File: src/rtl/vx_ctrl_pkg.sv
// Shared encodings for the vector/scalar control sequencer.
// Holds the opcode map, the sequencer state type, the datapath control
// encodings and the vector memory funct3 -> lane enable helper.
package vx_ctrl_pkg;

    localparam int LANES = 4;
    localparam int CNT_W = 2;

    // Major opcodes (inst[6:0])
    localparam logic [6:0] OPC_R   = 7'b0110011;
    localparam logic [6:0] OPC_I   = 7'b0010011;
    localparam logic [6:0] OPC_LW  = 7'b0000011;
    localparam logic [6:0] OPC_SW  = 7'b0100011;
    localparam logic [6:0] OPC_BR  = 7'b1100011;
    localparam logic [6:0] OPC_LUI = 7'b0110111;
    localparam logic [6:0] OPC_JAL = 7'b1101111;
    localparam logic [6:0] OPC_OPV = 7'b1010111;
    localparam logic [6:0] OPC_VLE = 7'b0000111;
    localparam logic [6:0] OPC_VSE = 7'b0100111;

    typedef enum logic [1:0] {
        ST_IDLE  = 2'd0,
        ST_VLD   = 2'd1,
        ST_VLDWB = 2'd2,
        ST_VST   = 2'd3
    } state_e;

    localparam logic [2:0] IMM_I = 3'b000;
    localparam logic [2:0] IMM_S = 3'b001;
    localparam logic [2:0] IMM_B = 3'b010;
    localparam logic [2:0] IMM_U = 3'b011;
    localparam logic [2:0] IMM_J = 3'b100;

    localparam logic [1:0] ALU_ADD   = 2'b00;
    localparam logic [1:0] ALU_SUB   = 2'b01;
    localparam logic [1:0] ALU_FUNCT = 2'b10;

    localparam logic [1:0] WB_ALU  = 2'b00;
    localparam logic [1:0] WB_DMEM = 2'b01;
    localparam logic [1:0] WB_PC4  = 2'b10;
    localparam logic [1:0] WB_IMM  = 2'b11;

    localparam logic [1:0] BR_NONE = 2'b00;
    localparam logic [1:0] BR_BEQ  = 2'b01;
    localparam logic [1:0] BR_BNE  = 2'b10;
    localparam logic [1:0] BR_JAL  = 2'b11;

    localparam logic [1:0] SZ_B = 2'b00;
    localparam logic [1:0] SZ_H = 2'b01;
    localparam logic [1:0] SZ_W = 2'b10;

    localparam logic [1:0] VOPD1_VS1  = 2'b00;
    localparam logic [1:0] VOPD1_RS1  = 2'b01;
    localparam logic [1:0] VOPD1_SIMM = 2'b10;

    typedef struct packed {
        logic       reg_write;
        logic [2:0] imm_type;
        logic [1:0] alu_op;
        logic       opd1_sel;
        logic       opd2_sel;
        logic [1:0] wb_sel;
        logic [1:0] branch;
    } x_ctrl_t;

    // Per-lane memory enable code {en, size} for a vector load/store.
    // Unsupported widths return all-zero, which the sequencer treats as illegal.
    function automatic logic [2:0] vmem_lane_code(input logic [2:0] funct3);
        case (funct3)
            3'b000:  vmem_lane_code = {1'b1, SZ_B};
            3'b101:  vmem_lane_code = {1'b1, SZ_H};
            3'b110:  vmem_lane_code = {1'b1, SZ_W};
            default: vmem_lane_code = 3'b000;
        endcase
    endfunction

endpackage

File: src/rtl/vx_scalar_decode.sv
// Pure combinational decode of the scalar control fields.
// Ports:
//   opcode_i  inst[6:0]
//   funct3_i  inst[14:12] (branch flavour)
//   x_ctrl_o  scalar datapath controls, all zero for non-scalar opcodes
//   known_o   1 when opcode_i is one of the scalar opcodes
module vx_scalar_decode
    import vx_ctrl_pkg::*;
(
    input  logic [6:0] opcode_i,
    input  logic [2:0] funct3_i,
    output x_ctrl_t    x_ctrl_o,
    output logic       known_o
);

    always_comb begin
        // NOTE: every output gets a default before the case so no path leaves
        // a signal unassigned, which would otherwise infer a latch.
        x_ctrl_o = '0;
        known_o  = 1'b1;
        case (opcode_i)
            OPC_R: begin
                x_ctrl_o.reg_write = 1'b1;
                x_ctrl_o.alu_op    = ALU_FUNCT;
                x_ctrl_o.wb_sel    = WB_ALU;
            end
            OPC_I: begin
                x_ctrl_o.reg_write = 1'b1;
                x_ctrl_o.imm_type  = IMM_I;
                x_ctrl_o.alu_op    = ALU_FUNCT;
                x_ctrl_o.opd2_sel  = 1'b1;
            end
            OPC_LW: begin
                x_ctrl_o.reg_write = 1'b1;
                x_ctrl_o.imm_type  = IMM_I;
                x_ctrl_o.alu_op    = ALU_ADD;
                x_ctrl_o.opd2_sel  = 1'b1;
                x_ctrl_o.wb_sel    = WB_DMEM;
            end
            OPC_SW: begin
                x_ctrl_o.imm_type  = IMM_S;
                x_ctrl_o.alu_op    = ALU_ADD;
                x_ctrl_o.opd2_sel  = 1'b1;
            end
            OPC_BR: begin
                x_ctrl_o.imm_type  = IMM_B;
                x_ctrl_o.alu_op    = ALU_SUB;
                // Only beq/bne exist in the datapath; other compares do not branch.
                if (funct3_i == 3'b000) begin
                    x_ctrl_o.branch = BR_BEQ;
                end else if (funct3_i == 3'b001) begin
                    x_ctrl_o.branch = BR_BNE;
                end
            end
            OPC_LUI: begin
                x_ctrl_o.reg_write = 1'b1;
                x_ctrl_o.imm_type  = IMM_U;
                x_ctrl_o.wb_sel    = WB_IMM;
            end
            OPC_JAL: begin
                x_ctrl_o.reg_write = 1'b1;
                x_ctrl_o.imm_type  = IMM_J;
                x_ctrl_o.alu_op    = ALU_ADD;
                x_ctrl_o.opd1_sel  = 1'b1;
                x_ctrl_o.opd2_sel  = 1'b1;
                x_ctrl_o.wb_sel    = WB_PC4;
                x_ctrl_o.branch    = BR_JAL;
            end
            default: known_o = 1'b0;
        endcase
    end

endmodule

File: src/rtl/vx_ctrl_sequencer.sv
// Control stage in front of the scalar/vector datapath.
// Scalar and OP-V instructions decode in one cycle. Vector loads/stores walk
// the four 32b lanes one per cycle while the PC is stalled.
// Ports:
//   clk, rst_n            clock, async active-low reset
//   inst                  instruction, held by fetch while pc_stall=1
//   pc_stall, VX          PC hold; vector path owns the memory port
//   xRegWrite..branch     scalar datapath controls
//   VWe0..3 / REn0..3     per-lane store / load {en, size}
//   VWBSel, VWEn          vector RF write source and per-lane enables
//   Opd1Sel, Opd2Sel      vector ALU operand selects
//   illegal               sticky unknown-instruction flag
module vx_ctrl_sequencer
    import vx_ctrl_pkg::*;
(
    input  logic        clk,
    input  logic        rst_n,
    input  logic [31:0] inst,
    output logic        pc_stall,
    output logic        VX,
    output logic        xRegWrite,
    output logic [2:0]  xImmType,
    output logic [1:0]  xALUOp,
    output logic        xOpd1Sel,
    output logic        xOpd2Sel,
    output logic [1:0]  xWBSel,
    output logic [1:0]  branch,
    output logic [2:0]  VWe0,
    output logic [2:0]  VWe1,
    output logic [2:0]  VWe2,
    output logic [2:0]  VWe3,
    output logic [2:0]  REn0,
    output logic [2:0]  REn1,
    output logic [2:0]  REn2,
    output logic [2:0]  REn3,
    output logic        VWBSel,
    output logic [3:0]  VWEn,
    output logic [1:0]  Opd1Sel,
    output logic [2:0]  Opd2Sel,
    output logic        illegal
);

    state_e           state_q, state_d;
    logic [CNT_W-1:0] lane_cnt_q, lane_cnt_d;
    logic             illegal_q, illegal_d;

    logic [6:0] opcode;
    logic [2:0] funct3;
    logic [2:0] mem_code;
    logic       is_vmem, vmem_ok, decode_illegal, lane_last;
    x_ctrl_t    x_dec;
    logic       scalar_known;

    // Register indices and immediates are consumed by the datapath, not here.
    logic unused_inst_bits;
    assign unused_inst_bits = ^{inst[31:15], inst[11:7]};

    assign opcode    = inst[6:0];
    assign funct3    = inst[14:12];
    assign mem_code  = vmem_lane_code(funct3);
    assign is_vmem   = (opcode == OPC_VLE) || (opcode == OPC_VSE);
    assign vmem_ok   = is_vmem && mem_code[2];
    assign decode_illegal = !(scalar_known || (opcode == OPC_OPV) || vmem_ok);
    assign lane_last = (lane_cnt_q == CNT_W'(LANES - 1));

    vx_scalar_decode u_scalar_decode (
        .opcode_i (opcode),
        .funct3_i (funct3),
        .x_ctrl_o (x_dec),
        .known_o  (scalar_known)
    );

    logic                  stall_c, vx_c, vwbsel_c;
    logic [3:0]            vwen_c;
    logic [1:0]            vopd1_c;
    logic [LANES-1:0][2:0] ren_c, vwe_c;
    x_ctrl_t               x_c;

    always_comb begin
        state_d    = state_q;
        lane_cnt_d = lane_cnt_q;
        illegal_d  = illegal_q;
        stall_c    = 1'b0;
        vx_c       = 1'b0;
        vwbsel_c   = 1'b0;
        vwen_c     = 4'h0;
        vopd1_c    = VOPD1_VS1;
        ren_c      = '0;
        vwe_c      = '0;
        x_c        = '0;
        case (state_q)
            ST_IDLE: begin
                x_c = x_dec;
                if (opcode == OPC_OPV) begin
                    vwen_c = 4'hF;
                    case (funct3)
                        3'b100:  vopd1_c = VOPD1_RS1;
                        3'b011:  vopd1_c = VOPD1_SIMM;
                        default: vopd1_c = VOPD1_VS1;
                    endcase
                end
                // Issue cycle of a vector memory op: stall only, lanes start next cycle.
                if (vmem_ok) begin
                    stall_c    = 1'b1;
                    lane_cnt_d = '0;
                    state_d    = (opcode == OPC_VLE) ? ST_VLD : ST_VST;
                end
                if (decode_illegal) begin
                    illegal_d = 1'b1;
                end
            end
            ST_VLD: begin
                vx_c              = 1'b1;
                stall_c           = 1'b1;
                ren_c[lane_cnt_q] = mem_code;
                lane_cnt_d        = lane_cnt_q + 1'b1;
                if (lane_last) begin
                    lane_cnt_d = '0;
                    state_d    = ST_VLDWB;
                end
            end
            ST_VLDWB: begin
                vwbsel_c = 1'b1;
                vwen_c   = 4'hF;
                state_d  = ST_IDLE;
            end
            ST_VST: begin
                vx_c              = 1'b1;
                vwe_c[lane_cnt_q] = mem_code;
                // Stores need no writeback, so fetch may advance on the last lane.
                stall_c           = !lane_last;
                lane_cnt_d        = lane_cnt_q + 1'b1;
                if (lane_last) begin
                    lane_cnt_d = '0;
                    state_d    = ST_IDLE;
                end
            end
            default: state_d = ST_IDLE;
        endcase
    end

    always_ff @(posedge clk or negedge rst_n) begin
        if (!rst_n) begin
            state_q    <= ST_IDLE;
            lane_cnt_q <= '0;
            illegal_q  <= 1'b0;
        end else begin
            // NOTE: non-blocking updates so every register samples pre-edge values.
            state_q    <= state_d;
            lane_cnt_q <= lane_cnt_d;
            illegal_q  <= illegal_d;
        end
    end

    // Outputs depend combinationally on inst, so reset must mask them directly;
    // IDLE decode would otherwise leak through while rst_n is low.
    assign pc_stall  = rst_n & stall_c;
    assign VX        = rst_n & vx_c;
    assign xRegWrite = rst_n & x_c.reg_write;
    assign xImmType  = rst_n ? x_c.imm_type : 3'b000;
    assign xALUOp    = rst_n ? x_c.alu_op   : 2'b00;
    assign xOpd1Sel  = rst_n & x_c.opd1_sel;
    assign xOpd2Sel  = rst_n & x_c.opd2_sel;
    assign xWBSel    = rst_n ? x_c.wb_sel   : 2'b00;
    assign branch    = rst_n ? x_c.branch   : 2'b00;
    assign VWe0      = rst_n ? vwe_c[0] : 3'b000;
    assign VWe1      = rst_n ? vwe_c[1] : 3'b000;
    assign VWe2      = rst_n ? vwe_c[2] : 3'b000;
    assign VWe3      = rst_n ? vwe_c[3] : 3'b000;
    assign REn0      = rst_n ? ren_c[0] : 3'b000;
    assign REn1      = rst_n ? ren_c[1] : 3'b000;
    assign REn2      = rst_n ? ren_c[2] : 3'b000;
    assign REn3      = rst_n ? ren_c[3] : 3'b000;
    assign VWBSel    = rst_n & vwbsel_c;
    assign VWEn      = rst_n ? vwen_c  : 4'h0;
    assign Opd1Sel   = rst_n ? vopd1_c : 2'b00;
    assign Opd2Sel   = 3'b000;
    assign illegal   = illegal_q;

endmodule

File: config.mk
export PLATFORM = asap7
export DESIGN_NAME = vx_ctrl_sequencer
export DESIGN_NICKNAME = d
export VERILOG_FILES = /design/src/rtl/vx_ctrl_pkg.sv /design/src/rtl/vx_scalar_decode.sv /design/src/rtl/vx_ctrl_sequencer.sv
export SDC_FILE = /design/constraint.sdc
export NUM_CORES = 1
export LEC_CHECK = 0
export BUFFER_PORTS_ARGS = -buffer_cell BUFx2_ASAP7_75t_R
export CAP_MARGIN = 20
export CORE_ASPECT_RATIO = 1.5
export CORE_MARGIN = 2.5
export CORE_UTILIZATION = 45
export CORNER = BC
export CTS_CLUSTER_DIAMETER = 5
export DETAILED_ROUTE_END_ITERATION = 16
export GPL_TIMING_DRIVEN = 0
export PLACE_DENSITY = 0.95
export SYNTH_ARGS = -nofsm -noshare
export SYNTH_HDL_FRONTEND = slang
export SYNTH_SLANG_ARGS = --single-unit
File: constraint.sdc
# times in ps, capacitances in fF
create_clock -name clk -period 515 [get_ports clk]
set_input_delay 103 -clock clk [delete_from_list [all_inputs] [get_ports clk]]
set_output_delay 103 -clock clk [all_outputs]
set_load 5 [all_outputs]
File: asap7_excerpts/config.mk
# From asap7/config.mk (excerpt)
# A value set with ?= is a default, which the design's own settings replace.
export DONT_USE_CELLS          = *x1p*_ASAP7* *xp*_ASAP7*
export DONT_USE_CELLS          += SDF* ICG*
export IO_PLACER_H             ?= M4
export IO_PLACER_V             ?= M5
export PLACE_DENSITY ?= 0.60
export MIN_ROUTING_LAYER       ?= M2
export MIN_CLK_ROUTING_LAYER   ?= M4
export MAX_ROUTING_LAYER       ?= M7
File: asap7_excerpts/tech.lef
# From asap7/lef/asap7_tech_1x_201209.lef (excerpt)
LAYER M2
  TYPE ROUTING ;
  DIRECTION HORIZONTAL ;
  WIDTH 0.018 ;
  PITCH 0.045 0.036 ;
END M2
LAYER M3
  TYPE ROUTING ;
  DIRECTION VERTICAL ;
  PITCH 0.036 ;
  WIDTH 0.018 ;
END M3
LAYER M4
  TYPE ROUTING ;
  DIRECTION HORIZONTAL ;
  PITCH 0.048 ;
  WIDTH 0.024 ;
END M4
LAYER M5
  TYPE ROUTING ;
  DIRECTION VERTICAL ;
  PITCH 0.048 ;
  WIDTH 0.024 ;
END M5
LAYER M6
  TYPE ROUTING ;
  DIRECTION HORIZONTAL ;
  PITCH 0.064 ;
  WIDTH 0.032 ;
END M6
LAYER M7
  TYPE ROUTING ;
  DIRECTION VERTICAL ;
  PITCH 0.064 ;
  WIDTH 0.032 ;
  TYPE ROUTING ;
  DIRECTION VERTICAL ;
END M7
# From asap7/lef/asap7sc7p5t_28_R_1x_220121a.lef (excerpt)
SITE asap7sc7p5t
  CLASS CORE ;
  SIZE 0.054 BY 0.270 ;
END asap7sc7p5t
File: asap7_excerpts/setRC.tcl
# From asap7/setRC.tcl (excerpt)
# Resistance in kohm and capacitance in fF, per um of wire. Final timing uses extracted values instead.
set_layer_rc -layer M2 -resistance 4.62311E-02 -capacitance 1.84542E-01
set_layer_rc -layer M3 -resistance 3.63251E-02 -capacitance 1.53955E-01
set_layer_rc -layer M4 -resistance 2.03083E-02 -capacitance 1.89434E-01
set_layer_rc -layer M5 -resistance 1.93005E-02 -capacitance 1.71593E-01
set_layer_rc -layer M6 -resistance 1.18619E-02 -capacitance 1.76146E-01
set_layer_rc -layer M7 -resistance 1.25311E-02 -capacitance 1.47030E-01
set_wire_rc -signal -resistance 3.23151E-02 -capacitance 1.73323E-01
set_wire_rc -clock -resistance 5.13971E-02 -capacitance 1.44549E-01
File: asap7_excerpts/cells.lib
/* An excerpt, not the whole library; the values are those that the flow read. It holds, for a
   selection of cell families, the type with the most instances after synthesis of the first run.
   Some cells of the worst setup path after layout of the first run are included. Some of that
   path's arcs have their delay table, with only the index points near the path's slews and loads.
   All files have the units and conditions of the first. Other cells, attributes and tables are
   omitted. */
/* asap7/lib/NLDM/asap7sc7p5t_INVBUF_RVT_FF_nldm_220122.lib.gz */
library (asap7sc7p5t_INVBUF_RVT_FF_nldm_211120) {
  delay_model : table_lookup;
  capacitive_load_unit (1,ff);
  leakage_power_unit : "1pW";
  time_unit : "1ps";
  voltage_unit : "1V";
  input_threshold_pct_fall : 50;
  input_threshold_pct_rise : 50;
  nom_temperature : 0;
  nom_voltage : 0.77;
  output_threshold_pct_fall : 50;
  output_threshold_pct_rise : 50;
  slew_lower_threshold_pct_fall : 10;
  slew_lower_threshold_pct_rise : 10;
  slew_upper_threshold_pct_fall : 90;
  slew_upper_threshold_pct_rise : 90;
  operating_conditions (PVT_0P77V_0C) {
    process : 1;
    temperature : 0;
    voltage : 0.77;
  }
  lu_table_template (delay_template_7x7_x1) {
    variable_1 : input_net_transition;
    variable_2 : total_output_net_capacitance;
  }
  cell (BUFx2_ASAP7_75t_R) {
    area : 0.0729;
    leakage_power () {
      value : 86.9786;
    }
    pin (Y) {
      direction : output;
      function : "A";
      timing () {
        related_pin : "A";
        timing_sense : positive_unate;
        timing_type : combinational;
        cell_rise (delay_template_7x7_x1) {
          index_1 ("5, 10");
          index_2 ("2.88, 5.76, 11.52");
          values ( \
            "15.1458, 19.2469, 27.0069", \
            "16.6819, 20.7855, 28.5441" \
          );
        }
      }
    }
    pin (A) {
      direction : input;
      capacitance : 0.577042;
    }
  }
  cell (INVx1_ASAP7_75t_R) {
    area : 0.04374;
    leakage_power () {
      value : 32.6162;
    }
    pin (Y) {
      direction : output;
      function : "!A";
    }
    pin (A) {
      direction : input;
      capacitance : 0.683716;
    }
  }
}
/* asap7/lib/NLDM/asap7sc7p5t_SIMPLE_RVT_FF_nldm_211120.lib.gz */
library (asap7sc7p5t_SIMPLE_RVT_FF_nldm_250407) {
  lu_table_template (delay_template_7x7) {
    variable_1 : input_net_transition;
    variable_2 : total_output_net_capacitance;
  }
  cell (AND2x2_ASAP7_75t_R) {
    area : 0.08748;
    cell_leakage_power : 91.3895;
    leakage_power () {
      value : 91.3895;
    }
    pin (Y) {
      direction : output;
      function : "(A * B)";
    }
    pin (A) {
      direction : input;
      capacitance : 0.565527;
    }
    pin (B) {
      direction : input;
      capacitance : 0.577011;
    }
  }
  cell (AND2x4_ASAP7_75t_R) {
    area : 0.1458;
    pin (Y) {
      direction : output;
      function : "(A * B)";
      timing () {
        related_pin : "A";
        timing_sense : positive_unate;
        timing_type : combinational;
        cell_rise (delay_template_7x7) {
          index_1 ("10, 20");
          index_2 ("2.88, 5.76, 11.52");
          values ( \
            "15.1338, 17.6328, 21.9474", \
            "16.8354, 19.3491, 23.6948" \
          );
        }
      }
    }
    pin (A) {
      direction : input;
      capacitance : 1.12829;
    }
    pin (B) {
      direction : input;
      capacitance : 1.0873;
    }
  }
  cell (AND3x4_ASAP7_75t_R) {
    area : 0.20412;
    pin (Y) {
      direction : output;
      function : "(A * B * C)";
      timing () {
        related_pin : "C";
        timing_sense : positive_unate;
        timing_type : combinational;
        cell_rise (delay_template_7x7) {
          index_1 ("20, 40");
          index_2 ("2.88, 5.76, 11.52");
          values ( \
            "23.0752, 26.0258, 30.9204", \
            "25.0937, 28.104, 33.0699" \
          );
        }
      }
    }
    pin (A) {
      direction : input;
      capacitance : 1.08526;
    }
    pin (B) {
      direction : input;
      capacitance : 1.04071;
    }
    pin (C) {
      direction : input;
      capacitance : 1.07619;
    }
  }
  cell (AND5x2_ASAP7_75t_R) {
    area : 0.2916;
    pin (Y) {
      direction : output;
      function : "(A * B * C * D * E)";
      timing () {
        related_pin : "E";
        timing_sense : positive_unate;
        timing_type : combinational;
        cell_rise (delay_template_7x7) {
          index_1 ("5, 10");
          index_2 ("5.76, 11.52");
          values ( \
            "35.9003, 44.987", \
            "36.7176, 45.8078" \
          );
        }
      }
    }
    pin (A) {
      direction : input;
      capacitance : 1.08663;
    }
    pin (B) {
      direction : input;
      capacitance : 1.0386;
    }
    pin (C) {
      direction : input;
      capacitance : 1.07039;
    }
    pin (D) {
      direction : input;
      capacitance : 1.03709;
    }
    pin (E) {
      direction : input;
      capacitance : 1.02537;
    }
  }
  cell (OR2x6_ASAP7_75t_R) {
    area : 0.17496;
    pin (Y) {
      direction : output;
      function : "(A) + (B)";
      timing () {
        related_pin : "A";
        timing_sense : positive_unate;
        timing_type : combinational;
        cell_rise (delay_template_7x7) {
          index_1 ("5, 10, 20, 40");
          index_2 ("2.88, 5.76");
          values ( \
            "14.7434, 16.6251", \
            "16.2903, 18.1678", \
            "19.2979, 21.165", \
            "23.758, 25.7035" \
          );
        }
      }
    }
    pin (A) {
      direction : input;
      capacitance : 1.11296;
    }
    pin (B) {
      direction : input;
      capacitance : 1.10821;
    }
  }
}
Use of the excerpt's cells after synthesis of the first run
cells by type
  cell type                      count  area (um^2)
  AND2x2                         23     2.012
  BUFx2                          12     0.875
  INVx1                          10     0.437
  AND5x2                         1      0.292
  AND3x4                         1      0.204
  OR2x6                          1      0.175
  AND2x4                         1      0.146
  types not in the excerpt (25)  80     9.681
  total                          129    13.822

Worst setup path after layout of the first run, arc by arc
Extracted parasitics: loads include the wires, and delays are computed at the effective capacitance, not at the whole load.

start of the path
  path kind = input to output
  input arrival = 103.0 ps

arc by arc
  cell type  timing arc  edge in and out  input wire delay (ps)  input transition (ps)  fanout  output load (fF)  cell delay (ps)
  BUFx2      A -> Y      rise -> rise     0.1                    0.3                    11      10.46             23.5
  AND3x4     C -> Y      rise -> rise     0.8                    35.8                   7       5.62              27.2
  AND2x4     A -> Y      rise -> rise     0.9                    15.6                   3       2.47              15.7
  AND5x2     E -> Y      rise -> rise     0.2                    8.3                    5       3.90              33.4
  OR2x6      A -> Y      rise -> rise     0.5                    19.6                   1       0.64              17.7
  BUFx2      A -> Y      rise -> rise     0.0                    5.7                    1       5.39              18.5

end of the path
  data arrival time = 242.2 ps
  data required time = 412.0 ps
  setup slack = 169.8 ps

==> results of run 1 <==
-- registers in the layout, indices dropped and copies added (netlist names) --
register    flops
lane_cnt_q      2
state_q         2
illegal         1
-- cells by family after synthesis --
| logic type | share of synthesized area (%) |
|---|---|
| flip-flops | 13.71 |
| other | 0.6329 |
| AO/OA/AOI/OAI | 18.78 |
| XOR/XNOR | 2.426 |
| AND/OR/NAND/NOR | 51.90 |
| buffers and inverters | 12.55 |
-- worst register-to-register path, stage by stage (launching register included) --
cell,delay (ps)
DFFASRHQNx1_ASAP7_75t_R,47
BUFx2_ASAP7_75t_R,28
OA211x2_ASAP7_75t_R,35
AO21x2_ASAP7_75t_R,23
OA22x2_ASAP7_75t_R,20
-- worst paths after layout --
path	end	slack (ps)	from	depth (start not counted)
worst min register to register	illegal	45	illegal	2
worst max-delay path	xWBSel[1]	170	rst_n	6
worst min-delay path	illegal	45	illegal	2
worst max register to register	lane_cnt_q[0]	359	state_q[0]	4
max in group asynchronous	state_q[0]	427	rst_n	1
min in group asynchronous	state_q[1]	77	rst_n	1
-- layer usage --
layer	GRT usage (%)	up-vias
M7	0	-
M6	0	0
M5	1.745	0
M4	3.180	26
M3	9.025	103
M2	7.502	697
M1	-	561
-- where the power goes --
group,switching (W),internal (W),total (W)
Combinational,0.0000346,0.0000209,0.0000555
Sequential,0.00000103,0.0000166,0.0000176
Clock,0.00000599,0.0000102,0.0000162
-- placed cells by master, fill, tap and decap left out, types with 2 or more instances in the layout --
cell type	instances
AND2x2_ASAP7_75t_R	23
OA211x2_ASAP7_75t_R	3
OAI21x1_ASAP7_75t_R	3
TIELOx1_ASAP7_75t_R	3
AO21x1_ASAP7_75t_R	6
INVx1_ASAP7_75t_R	10
TIEHIx1_ASAP7_75t_R	5
BUFx6f_ASAP7_75t_R	2
AOI211x1_ASAP7_75t_R	2
OR2x2_ASAP7_75t_R	3
AND4x1_ASAP7_75t_R	9
BUFx2_ASAP7_75t_R	70
NOR2x1_ASAP7_75t_R	7
DFFASRHQNx1_ASAP7_75t_R	5
AND5x1_ASAP7_75t_R	4
AND3x1_ASAP7_75t_R	20
AO21x2_ASAP7_75t_R	3
-- metrics by stage --
step,std cells,area (um^2),setup slack (ps)
global route,241,19.71,166.4
global placement,237,19.42,170.4
detailed placement,237,19.42,169.8
floorplan,135,14.08,177.9
CTS,241,19.71,169.9
finish,241,19.71,169.8
-- final cells by class --
| cell class | instances | share of cell area [%] |
|---|---|---|
| sequential | 5 | 9.615 |
| buffer | 14 | 5.917 |
| tie | 8 | 1.775 |
| inverter | 12 | 2.885 |
| multi-input combinational | 96 | 51.26 |
| clock buffer | 4 | 1.479 |
| tap | 48 | 7.101 |
| timing repair buffer | 54 | 19.97 |
==> Flow_metrics.wiki, run 1 <==
{| class="wikitable"
! Metric !! Value
|-
| Largest net degree at the start of global routing || 12
|-
| Leading post-synthesis cells by cell area || AND2x2_ASAP7_75t_R (15%), DFFASRHQNx1_ASAP7_75t_R (14%), AND3x1_ASAP7_75t_R (13%)
|-
| Synth-to-layout area growth || 42.61%
|-
| Worst skew pair latency || 26 ps
|-
| Number of buffers added on ports || 54
|-
| Crit path max-delay family || simple AND/OR/NAND/NOR gates
|-
| Hold violation count in the final report || 0
|-
| Count of standard-cell rows || 24
|-
| Path category of the worst min-delay check || reg2reg
|-
| Final Util || 67.87%
|-
| Synth cell types || 32
|-
| Highest fanout seen on the critical path || 11
|-
| # Max-Cap Violations || 0
|-
| Clock transition at path regs || 9 ps
|-
| Cell count after synthesis || 129
|-
| Core footprint || 29.04 um^2
|-
| Slew at the pin with the worst max-slew slack || 44.16 ps
|-
| Critical Path Start Type || input port
|-
| Fin nets || 228
|-
| Effective utilization at floorplan || 47.59%
|-
| Total wirelength of the detailed-routed design || 430 um
|-
| Count of antenna-violating nets left after detailed routing || 0
|-
| Area of the mapped netlist || 13.82 um^2
|-
| Part of the Yosys area used for sequential elements || 13.71%
|-
| Kind of critical path || in2out
|-
| M2 WL || 136 um
|-
| Clock sinks || 5
|-
| Detailed-routed wire length on M3 || 196 um
|-
| Leakage power summed over all cells || 13.22 nW
|-
| Buffer type at the clock tree root || BUFx2_ASAP7_75t_R
|-
| GP Congestion || 0.5145
|-
| I/O pin count || 83
|-
| Final-layout worst hold slack || 45.02 ps
|-
| Footprint of the flip-flops and latches || 1.895 um^2
|-
| DRC violation total after the first TritonRoute iteration || 14
|-
| Final count of pins violating max slew || 0
|-
| DRC Markers || 0
|-
| Worst stage delay on the critical path || 33 ps
|-
| Fillcell total || 175
|-
| Warnings from Yosys || 1
|-
| Main synth FF type || DFFASRHQNx1_ASAP7_75t_R
|-
| Synth top area share || 14.56%
|-
| Uppermost metal layer occupied by signal nets || M5
|-
| Y dimension of the die || 11.79 um
|-
| Post-route fraction of the period consumed by the critical path || 67.03%
|-
| Count of hold-fix buffers inserted at cts || 0
|-
| Overall track demand over capacity in global routing || 4.400%
|-
| Area taken by multi-input logic gates || 10.10 um^2
|-
| Worst path required time || 412 ps
|-
| Cell with the largest stage delay on the worst path || AND5x2_ASAP7_75t_R
|-
| Die Outline Area || 112.3 um^2
|-
| Cell mode on critical path || BUFx2_ASAP7_75t_R
|-
| Number of buffers added for setup after CTS || 0
|-
| Pwr per Cell Area || 4531 nW/um^2
|-
| Total inserted antenna cells || 0
|-
| Post-cts gate resize count || 0
|-
| Setup repair after global routing missed its margin || false
|-
| Chip Width || 9.525 um
|-
| Deepest clock path buffer count || 2
|-
| Most common cell in the netlist || AND2x2_ASAP7_75t_R
|-
| Fmax achieved || 2.897 GHz
|-
| Average footprint of a synthesized cell || 0.1071 um^2
|-
| Cell taking the most area after synthesis || AND2x2_ASAP7_75t_R
|-
| Crit path cell chain || BUFx2, AND3x4, AND2x4, AND5x2, OR2x6, BUFx2
|-
| Final min period || 345.2 ps
|-
| Detailed-placement wirelength estimate || 384.9 um
|-
| Wire length of the first global-routing pass || 645 um
|-
| Number of optimization iterations in the first detailed-route pass || 4
|-
| Overflow left after global routing || 0
|-
| Routed wire length per instance || 1.784 um
|-
| Sort of element at the end of the critical path || output port
|-
| Worst voltage drop across the vdd grid || 2.080 mV
|-
| Proportion of layout cells with a drive suffix above 1 || 59.59%
|-
| Number of vias in the routed layout || 1,387
|-
| Setup skew after layout || 1.044 ps
|-
| Total clock buffers created by CTS || 3
|-
| Total power after layout || 0.00008931 W
|-
| Number of failing setup endpoints in the final timing report || 0
|-
| CTS H-tree depth || 1
|-
| Total Negative Setup Slacks || 0 ps
|-
| Number of global-route vias before repair || 1,298
|-
| Buf/Inv on CP || 2
|-
| Share of synthesized flip-flops with an asynchronous set or reset || 100.0%
|-
| Synth top cells by count || AND2x2_ASAP7_75t_R (23), AND3x1_ASAP7_75t_R (20), BUFx2_ASAP7_75t_R (12), INVx1_ASAP7_75t_R (10), AND4x1_ASAP7_75t_R (9)
|-
| Result of the run || complete, no violations
|-
| Arrival @ worst endpoint || 242 ps
|-
| Worst max-slew margin expressed relative to the limit || 86.20%
|-
| Clock tree from TritonCTS || built
|-
| M4 wire length || 69 um
|-
| Yosys reg bits || 5
|-
| Ratio of routed vias to standard cells || 5.755
|}
(Power assumes the default switching activity.)
==> inputs of run 2 (changes only) <==
--- a/config.mk
+++ b/config.mk
@@ -9,12 +9,12 @@
 export CAP_MARGIN = 20
 export CORE_ASPECT_RATIO = 1.5
 export CORE_MARGIN = 2.5
-export CORE_UTILIZATION = 45
+export CORE_UTILIZATION = 38
 export CORNER = BC
 export CTS_CLUSTER_DIAMETER = 5
 export DETAILED_ROUTE_END_ITERATION = 16
 export GPL_TIMING_DRIVEN = 0
-export PLACE_DENSITY = 0.95
+export PLACE_DENSITY = 0.9
 export SYNTH_ARGS = -nofsm -noshare
 export SYNTH_HDL_FRONTEND = slang
 export SYNTH_SLANG_ARGS = --single-unit
==> constraint.sdc (replaced) <==
# times in ps, capacitances in fF
create_clock -name clk -period 290 [get_ports clk]
set_input_delay 58 -clock clk [delete_from_list [all_inputs] [get_ports clk]]
set_output_delay 58 -clock clk [all_outputs]
set_load 5 [all_outputs]
==> run 2 against run 1 <==
  * Critical path depth did not move
  * First-iteration DRC count shrank 29%
  * Global-route usage decreased by 0.28 points
  * Highest routed layer unchanged
  * Die area grew 9.5%
  * Cell count is 1.7% higher
  * Largest cell class unchanged
==> Flow_metrics.wiki, run 2 (synthesis gave the netlist of run 1 again) <==
{| class="wikitable"
! Metric !! Value
|-
| Clock transition at path regs || 9 ps (about the same)
|-
| Wire length of the first global-routing pass || 648 um (+0.47%)
|-
| Worst stage delay on the critical path || 41 ps (+8 ps)
|-
| Proportion of layout cells with a drive suffix above 1 || 59.59% (unchanged)
|-
| Setup skew after layout || 0.9399 ps (-0.1042 ps)
|-
| Number of global-route vias before repair || 1,336 (+2.9%)
|-
| Worst skew pair latency || 26 ps (about the same)
|-
| Final min period || 257.8 ps
|-
| Commonest cells after routing, fill and taps aside || BUFx2_ASAP7_75t_R (70), AND2x2_ASAP7_75t_R (23), AND3x1_ASAP7_75t_R (20), INVx1_ASAP7_75t_R (10), AND4x1_ASAP7_75t_R (9)
|-
| CTS H-tree depth || 1 (unchanged)
|-
| Count of antenna-violating nets left after detailed routing || 0 (unchanged)
|-
| Post-route fraction of the period consumed by the critical path || 88.89%
|-
| Fmax achieved || 3.879 GHz
|-
| Hold violation count in the final report || 0 (unchanged)
|-
| Number of buffers added on ports || 54 (unchanged)
|-
| Die Outline Area || 122.9 um^2 (+9.5%)
|-
| Sort of element at the end of the critical path || output port
|-
| Ratio of routed vias to standard cells || 5.437 (-5.5%)
|-
| Routed wire length per instance || 1.731 um (-3.0%)
|-
| Final count of pins violating max slew || 0 (unchanged)
|-
| Slew at the pin with the worst max-slew slack || 46.50 ps (+2.339 ps)
|-
| Number of buffers added for setup after CTS || 0 (unchanged)
|-
| I/O pin count || 83 (unchanged)
|-
| Total inserted antenna cells || 0 (unchanged)
|-
| Detailed-routed wire length on M3 || 212 um (+8.2%)
|-
| Leakage power summed over all cells || 13.22 nW (unchanged)
|-
| Highest fanout seen on the critical path || 9 (-2)
|-
| Post-placement worst setup slack || 33.64 ps (-136.2 ps)
|-
| Crit path cell chain || BUFx6f, AND3x4, AND2x4, AND5x2, OR2x6, BUFx2
|-
| Y dimension of the die || 12.39 um (+5.1%)
|-
| Total wirelength of the detailed-routed design || 424 um (-1.4%)
|-
| Kind of critical path || reg2out
|-
| # Max-Cap Violations || 0 (unchanged)
|-
| Clock tree from TritonCTS || built
|-
| Instance area at placement || 19.54 um^2 (+0.60%)
|-
| Overflow left after global routing || 0 (unchanged)
|-
| Total Negative Setup Slacks || 0 ps (unchanged)
|-
| Worst max-slew margin expressed relative to the limit || 85.47% (-0.73 points)
|-
| M4 wire length || 55 um (-20%)
|-
| Count of hold-fix buffers inserted at cts || 0 (unchanged)
|-
| Cell with the largest stage delay on the worst path || DFFASRHQNx1_ASAP7_75t_R
|-
| Post-cts gate resize count || 0 (unchanged)
|-
| Buffer type at the clock tree root || BUFx2_ASAP7_75t_R
|-
| Slack of the critical path || 32.21 ps (-137.6 ps)
|-
| DRC violation total after the first TritonRoute iteration || 10 (-4)
|-
| Path category of the worst min-delay check || in2async
|-
| Overall track demand over capacity in global routing || 4.120% (-0.28 points)
|-
| Core footprint || 34.12 um^2 (+17%)
|-
| Fin nets || 228 (unchanged)
|-
| Deepest clock path buffer count || 2 (unchanged)
|-
| Chip Width || 9.924 um (+4.2%)
|-
| GP Congestion || 0.5004 (-2.7%)
|-
| Worst voltage drop across the vdd grid || 4.432 mV (+110%)
|-
| Critical Path Start Type || flop
|-
| Number of vias in the routed layout || 1,332 (-4.0%)
|-
| Result of the run || complete, no violations
|-
| Area of all placed cells without fillers || 19.83 um^2 (+0.59%)
|-
| Count of standard-cell rows || 26 (+8.3%)
|-
| Pwr per Cell Area || 7981 nW/um^2 (+76%)
|-
| Largest net degree at the start of global routing || 12 (unchanged)
|-
| Commonest non-fill, non-tap cell in the layout || BUFx2_ASAP7_75t_R
|-
| Arrival @ worst endpoint || 200 ps (-42 ps)
|-
| Worst path required time || 232 ps (-180 ps)
|-
| M2 WL || 120 um (-12%)
|-
| Final Util || 58.12% (-9.8 points)
|-
| Detailed-placement wirelength estimate || 374.6 um (-2.7%)
|-
| Setup repair after global routing missed its margin || false
|-
| Total clock buffers created by CTS || 3 (unchanged)
|-
| Synth-to-layout area growth || 43.46%
|-
| Effective utilization at floorplan || 40.51% (-7.1 points)
|-
| DRC Markers || 0 (unchanged)
|-
| Clock sinks || 5 (unchanged)
|-
| Number of optimization iterations in the first detailed-route pass || 3 (-1)
|-
| Number of failing setup endpoints in the final timing report || 0 (unchanged)
|}
[run 2: through the flow]
stage          total power [W]  hold WS [ps]  std cells
2_1_floorplan        0.0001143         41.10        135
3_3_place_gp         0.0001295         43.40        241
3_5_place_dp         0.0001302         43.71        241
4_1_cts              0.0001589         31.24        245
5_1_grt              0.0001643         30.98        245
6_report             0.0001583         31.37        245
[run 2: critical path, delay by kind of cell (launching register included)]
family	cells	cell delay (ps)
AND/OR/NAND/NOR	4	93
buffers and inverters	2	36
flip-flops	1	41
[run 2: layout make-up]
type / count / area [um^2]
Fill cell: 216 / 14.29
Multi-Input combinational cell: 96 / 10.10
Timing Repair Buffer: 54 / 3.937
Sequential cell: 5 / 1.895
Tap cell: 52 / 1.516
Buffer: 14 / 1.166
Inverter: 12 / 0.5686
Tie cell: 8 / 0.3499
Clock buffer: 4 / 0.2916
[run 2: final timing paths]
check / start / end / slack [ps] / cells past startpoint
worst max-delay path: state_q[1] / xWBSel[1] / 32 / 6
worst min-delay path: rst_n / lane_cnt_q[1] / 31 / 1
worst max register to register: state_q[0] / lane_cnt_q[0] / 133 / 4
worst min register to register: illegal / illegal / 44 / 2
max in group asynchronous: rst_n / state_q[1] / 248 / 1
min in group clk: illegal / illegal / 44 / 2
[run 2: layer usage]
metal	up-vias	track usage (%)	share of wire [%]
M7	-	0	0
M6	0	0	0
M5	0	2.455	8.5
M4	40	2.580	13
M3	78	8.584	50
M2	653	6.544	28
M1	561	-	-
[run 2: where the power goes]
| group | switching [W] | internal, W |
|---|---|---|
| registers | 0.00000187 | 0.0000295 |
| logic | 0.0000610 | 0.0000372 |
| clock network | 0.0000106 | 0.0000180 |
==> inputs of run 3 (changes only) <==
--- a/config.mk
+++ b/config.mk
@@ -9,12 +9,14 @@
 export CAP_MARGIN = 20
 export CORE_ASPECT_RATIO = 1.5
 export CORE_MARGIN = 2.5
-export CORE_UTILIZATION = 38
+export CORE_UTILIZATION = 30
 export CORNER = BC
 export CTS_CLUSTER_DIAMETER = 5
 export DETAILED_ROUTE_END_ITERATION = 16
 export GPL_TIMING_DRIVEN = 0
-export PLACE_DENSITY = 0.9
+export PLACE_DENSITY = 0.76
 export SYNTH_ARGS = -nofsm -noshare
 export SYNTH_HDL_FRONTEND = slang
+export SYNTH_HIERARCHICAL = 1
+export SYNTH_MINIMUM_KEEP_SIZE = 0
 export SYNTH_SLANG_ARGS = --single-unit
==> run 3 against run 2 <==
  * Clock-buffer cell count unchanged
  * Cell area increased by 4.6%
  * Hold slack improved by 0.29 ps
  * First-iteration DRC count increased by 130%
  * Register-to-register slack improved by 13 ps
  * Critical path type unchanged
==> Flow_metrics.wiki, run 3 <==
{| class="wikitable"
! Metric !! Value
|-
| Result of the run || complete, no violations
|-
| Footprint of the flip-flops and latches || 1.895 um^2 (unchanged)
|-
| Synth top area share || 19.59% (+5.0 points)
|-
| GP Congestion || 0.4815 (-3.8%)
|-
| Slew at the pin with the worst max-slew slack || 53.59 ps (+7.092 ps)
|-
| Crit path cell chain || INVx4, AND3x4, AND4x2, AND3x2, BUFx2
|-
| Area of the mapped netlist || 14.29 um^2 (+3.4%)
|-
| Commonest cells after routing, fill and taps aside || BUFx2_ASAP7_75t_R (72), AND2x2_ASAP7_75t_R (32), INVx1_ASAP7_75t_R (15), AND3x1_ASAP7_75t_R (14)
|-
| Number of buffers added for setup after CTS || 0 (unchanged)
|-
| Worst path required time || 232 ps (about the same)
|-
| Clock tree from TritonCTS || built
|-
| Synth cell types || 33 (+3.1%)
|-
| DRC Markers || 0 (unchanged)
|-
| Average footprint of a synthesized cell || 0.1021 um^2 (-4.8%)
|-
| Setup repair after global routing missed its margin || false
|-
| I/O pin count || 83 (unchanged)
|-
| Pwr per Cell Area || 9063 nW/um^2 (+14%)
|-
| Fillcell total || 279 (+29%)
|-
| Core footprint || 45.05 um^2 (+32%)
|-
| Die Outline Area || 143.0 um^2 (+16%)
|-
| Detailed-placement wirelength estimate || 398.4 um (+6.4%)
|-
| Worst voltage drop across the vdd grid || 4.727 mV (+6.7%)
|-
| Warnings from Yosys || 33 (+32)
|-
| Most common cell in the netlist || AND2x2_ASAP7_75t_R
|-
| Final-layout worst hold slack || 31.67 ps (+0.2949 ps)
|-
| Proportion of layout cells with a drive suffix above 1 || 67.15% (+7.6 points)
|-
| Overflow left after global routing || 0 (unchanged)
|-
| Ratio of routed vias to standard cells || 5.273 (-3.0%)
|-
| Worst skew pair latency || 26 ps (about the same)
|-
| Kind of critical path || reg2out
|-
| Worst max-slew margin expressed relative to the limit || 83.25% (-2.2 points)
|-
| Number of optimization iterations in the first detailed-route pass || 2 (-1)
|-
| Number of failing setup endpoints in the final timing report || 0 (unchanged)
|-
| Buffer type at the clock tree root || BUFx2_ASAP7_75t_R
|-
| Clock sinks || 5 (unchanged)
|-
| Sort of element at the end of the critical path || output port
|-
| CTS H-tree depth || 1 (unchanged)
|-
| Hold violation count in the final report || 0 (unchanged)
|-
| Total Negative Setup Slacks || 0 ps (unchanged)
|-
| Post-route fraction of the period consumed by the critical path || 89.15% (+0.25 points)
|-
| Cell count after synthesis || 140 (+8.5%)
|-
| Path category of the worst min-delay check || in2async
|-
| Slack of the critical path || 31.47 ps (-0.7384 ps)
|-
| Final count of pins violating max slew || 0 (unchanged)
|-
| Leading post-synthesis cells by cell area || AND2x2_ASAP7_75t_R (20%), DFFASRHQNx1_ASAP7_75t_R (13%), AND3x1_ASAP7_75t_R (8.6%)
|-
| Count of standard-cell rows || 30 (+15%)
|-
| Number of vias in the routed layout || 1,408 (+5.7%)
|-
| Cell taking the most area after synthesis || AND2x2_ASAP7_75t_R
|-
| Critical Path Start Type || flop
|-
| Main synth FF type || DFFASRHQNx1_ASAP7_75t_R
|-
| Share of synthesized flip-flops with an asynchronous set or reset || 100.0% (unchanged)
|-
| Post-cts gate resize count || 0 (unchanged)
|-
| Final min period || 258.5 ps (+0.7384 ps)
|-
| Worst stage delay on the critical path || 61 ps (+19 ps)
|-
| Y dimension of the die || 13.45 um (+8.6%)
|-
| Setup skew after layout || 1.022 ps (+0.08239 ps)
|-
| Part of the Yosys area used for sequential elements || 13.27% (-0.45 points)
|-
| Highest fanout seen on the critical path || 6 (-3)
|-
| Yosys reg bits || 5 (unchanged)
|-
| Synth-to-layout area growth || 45.21%
|-
| Fmax achieved || 3.868 GHz (-0.29%)
|-
| Effective utilization at floorplan || 31.71% (-8.8 points)
|-
| Clock transition at path regs || 9 ps (about the same)
|-
| Number of buffers added on ports || 57 (+5.6%)
|-
| Total clock buffers created by CTS || 3 (unchanged)
|-
| Number of global-route vias before repair || 1,386 (+3.7%)
|-
| Count of antenna-violating nets left after detailed routing || 0 (unchanged)
|-
| Routed wire length per instance || 1.670 um (-3.5%)
|-
| Leakage power summed over all cells || 14.00 nW (+5.9%)
|-
| # Max-Cap Violations || 0 (unchanged)
|-
| DRC violation total after the first TritonRoute iteration || 23 (+13)
|-
| Total wirelength of the detailed-routed design || 446 um (+5.2%)
|-
| Chip Width || 10.63 um (+7.2%)
|-
| Fin nets || 242 (+6.1%)
|-
| Deepest clock path buffer count || 2 (unchanged)
|-
| Arrival @ worst endpoint || 201 ps (about the same)
|-
| Count of hold-fix buffers inserted at cts || 0 (unchanged)
|-
| Total inserted antenna cells || 0 (unchanged)
|-
| Overall track demand over capacity in global routing || 3.746% (-0.37 points)
|-
| Area taken by multi-input logic gates || 10.50 um^2 (+3.9%)
|-
| Synth top cells by count || AND2x2_ASAP7_75t_R (32), INVx1_ASAP7_75t_R (15), AND3x1_ASAP7_75t_R (14), BUFx2_ASAP7_75t_R (11)
|-
| Wire length of the first global-routing pass || 693 um (+6.9%)
|-
| Post-placement worst setup slack || 32.72 ps (-0.9256 ps)
|-
| Commonest non-fill, non-tap cell in the layout || BUFx2_ASAP7_75t_R
|-
| Largest net degree at the start of global routing || 13 (+1)
|-
| Cell with the largest stage delay on the worst path || DFFASRHQNx1_ASAP7_75t_R
|}
## run 3: cell types whose count changed in the layout (fill, tap and decap cells not counted), sizes merged, moves of 2 or more
cell,before,now
AND2,24,33
AND5,5,2
AO21,9,6
AO32,0,3
INV,12,18
OA21,1,7
OA211,3,0
OR3,1,3
## run 3: routing by layer
metal  vias up  track usage, %  wire (um)
M3          84           7.384        198
M6           0               0          0
M2         704           6.232        140
M4          29           2.866         74
M7           -               0          0
M1         591               -          -
M5           0           1.928         32
## run 3: critical path, delay by kind of cell, from the launching register on
family | cells | cell delay, ps
AND/OR/NAND/NOR | 3 | 77
buffers and inverters | 2 | 35
flip-flops | 1 | 61
## run 3: layout make-up
| class | instances | share of cell area [%] |
|---|---|---|
| buffer | 12 | 4.568 |
| clock buffer | 4 | 1.405 |
| inverter | 18 | 4.146 |
| multi-input combinational | 103 | 50.60 |
| sequential | 5 | 9.136 |
| tap | 60 | 8.433 |
| tie | 8 | 1.687 |
| timing repair buffer | 57 | 20.03 |
## run 3: kinds of logic after synthesis
logic type             share of synthesized area (%)
AND/OR/NAND/NOR                                53.67
XOR/XNOR                                       2.347
flip-flops                                     13.27
other                                         0.6122
AO/OA/AOI/OAI                                  17.45
buffers and inverters                          12.65
## run 3: stage by stage
step                      area, um^2  total power [W]  util [%]  std cells
after detailed placement       20.46        0.0001605     45.40        263
after global placement         20.46        0.0001591     45.40        263
final                          20.75        0.0001880     46.05        267
after CTS                      20.75        0.0001889     46.05        267
after floorplan                14.55        0.0001402         -        146
after global routing           20.75        0.0001971     46.05        267
## run 3: path summary, 6_finish.rpt
| check | from | end | slack [ps] | cells past startpoint |
|---|---|---|---|---|
| setup / recovery | state_q[1] | VWe0[1] | 31 | 5 |
| hold / removal | rst_n | illegal | 32 | 1 |
| setup reg to reg | lane_cnt_q[1] | state_q[1] | 146 | 5 |
| hold reg to reg | illegal | illegal | 47 | 2 |
| max in group asynchronous | rst_n | state_q[1] | 247 | 1 |
| min in group clk | illegal | illegal | 47 | 2 |
## run 3: report_power, final
part / switching, W / internal [W] / leakage [nW]
logic: 0.0000743 / 0.0000467 / 13.3
registers: 0.00000672 / 0.0000321 / 0.568
clock network: 0.0000102 / 0.0000180 / 0.174
total: 0.0000912 / 0.0000968 / 14.0
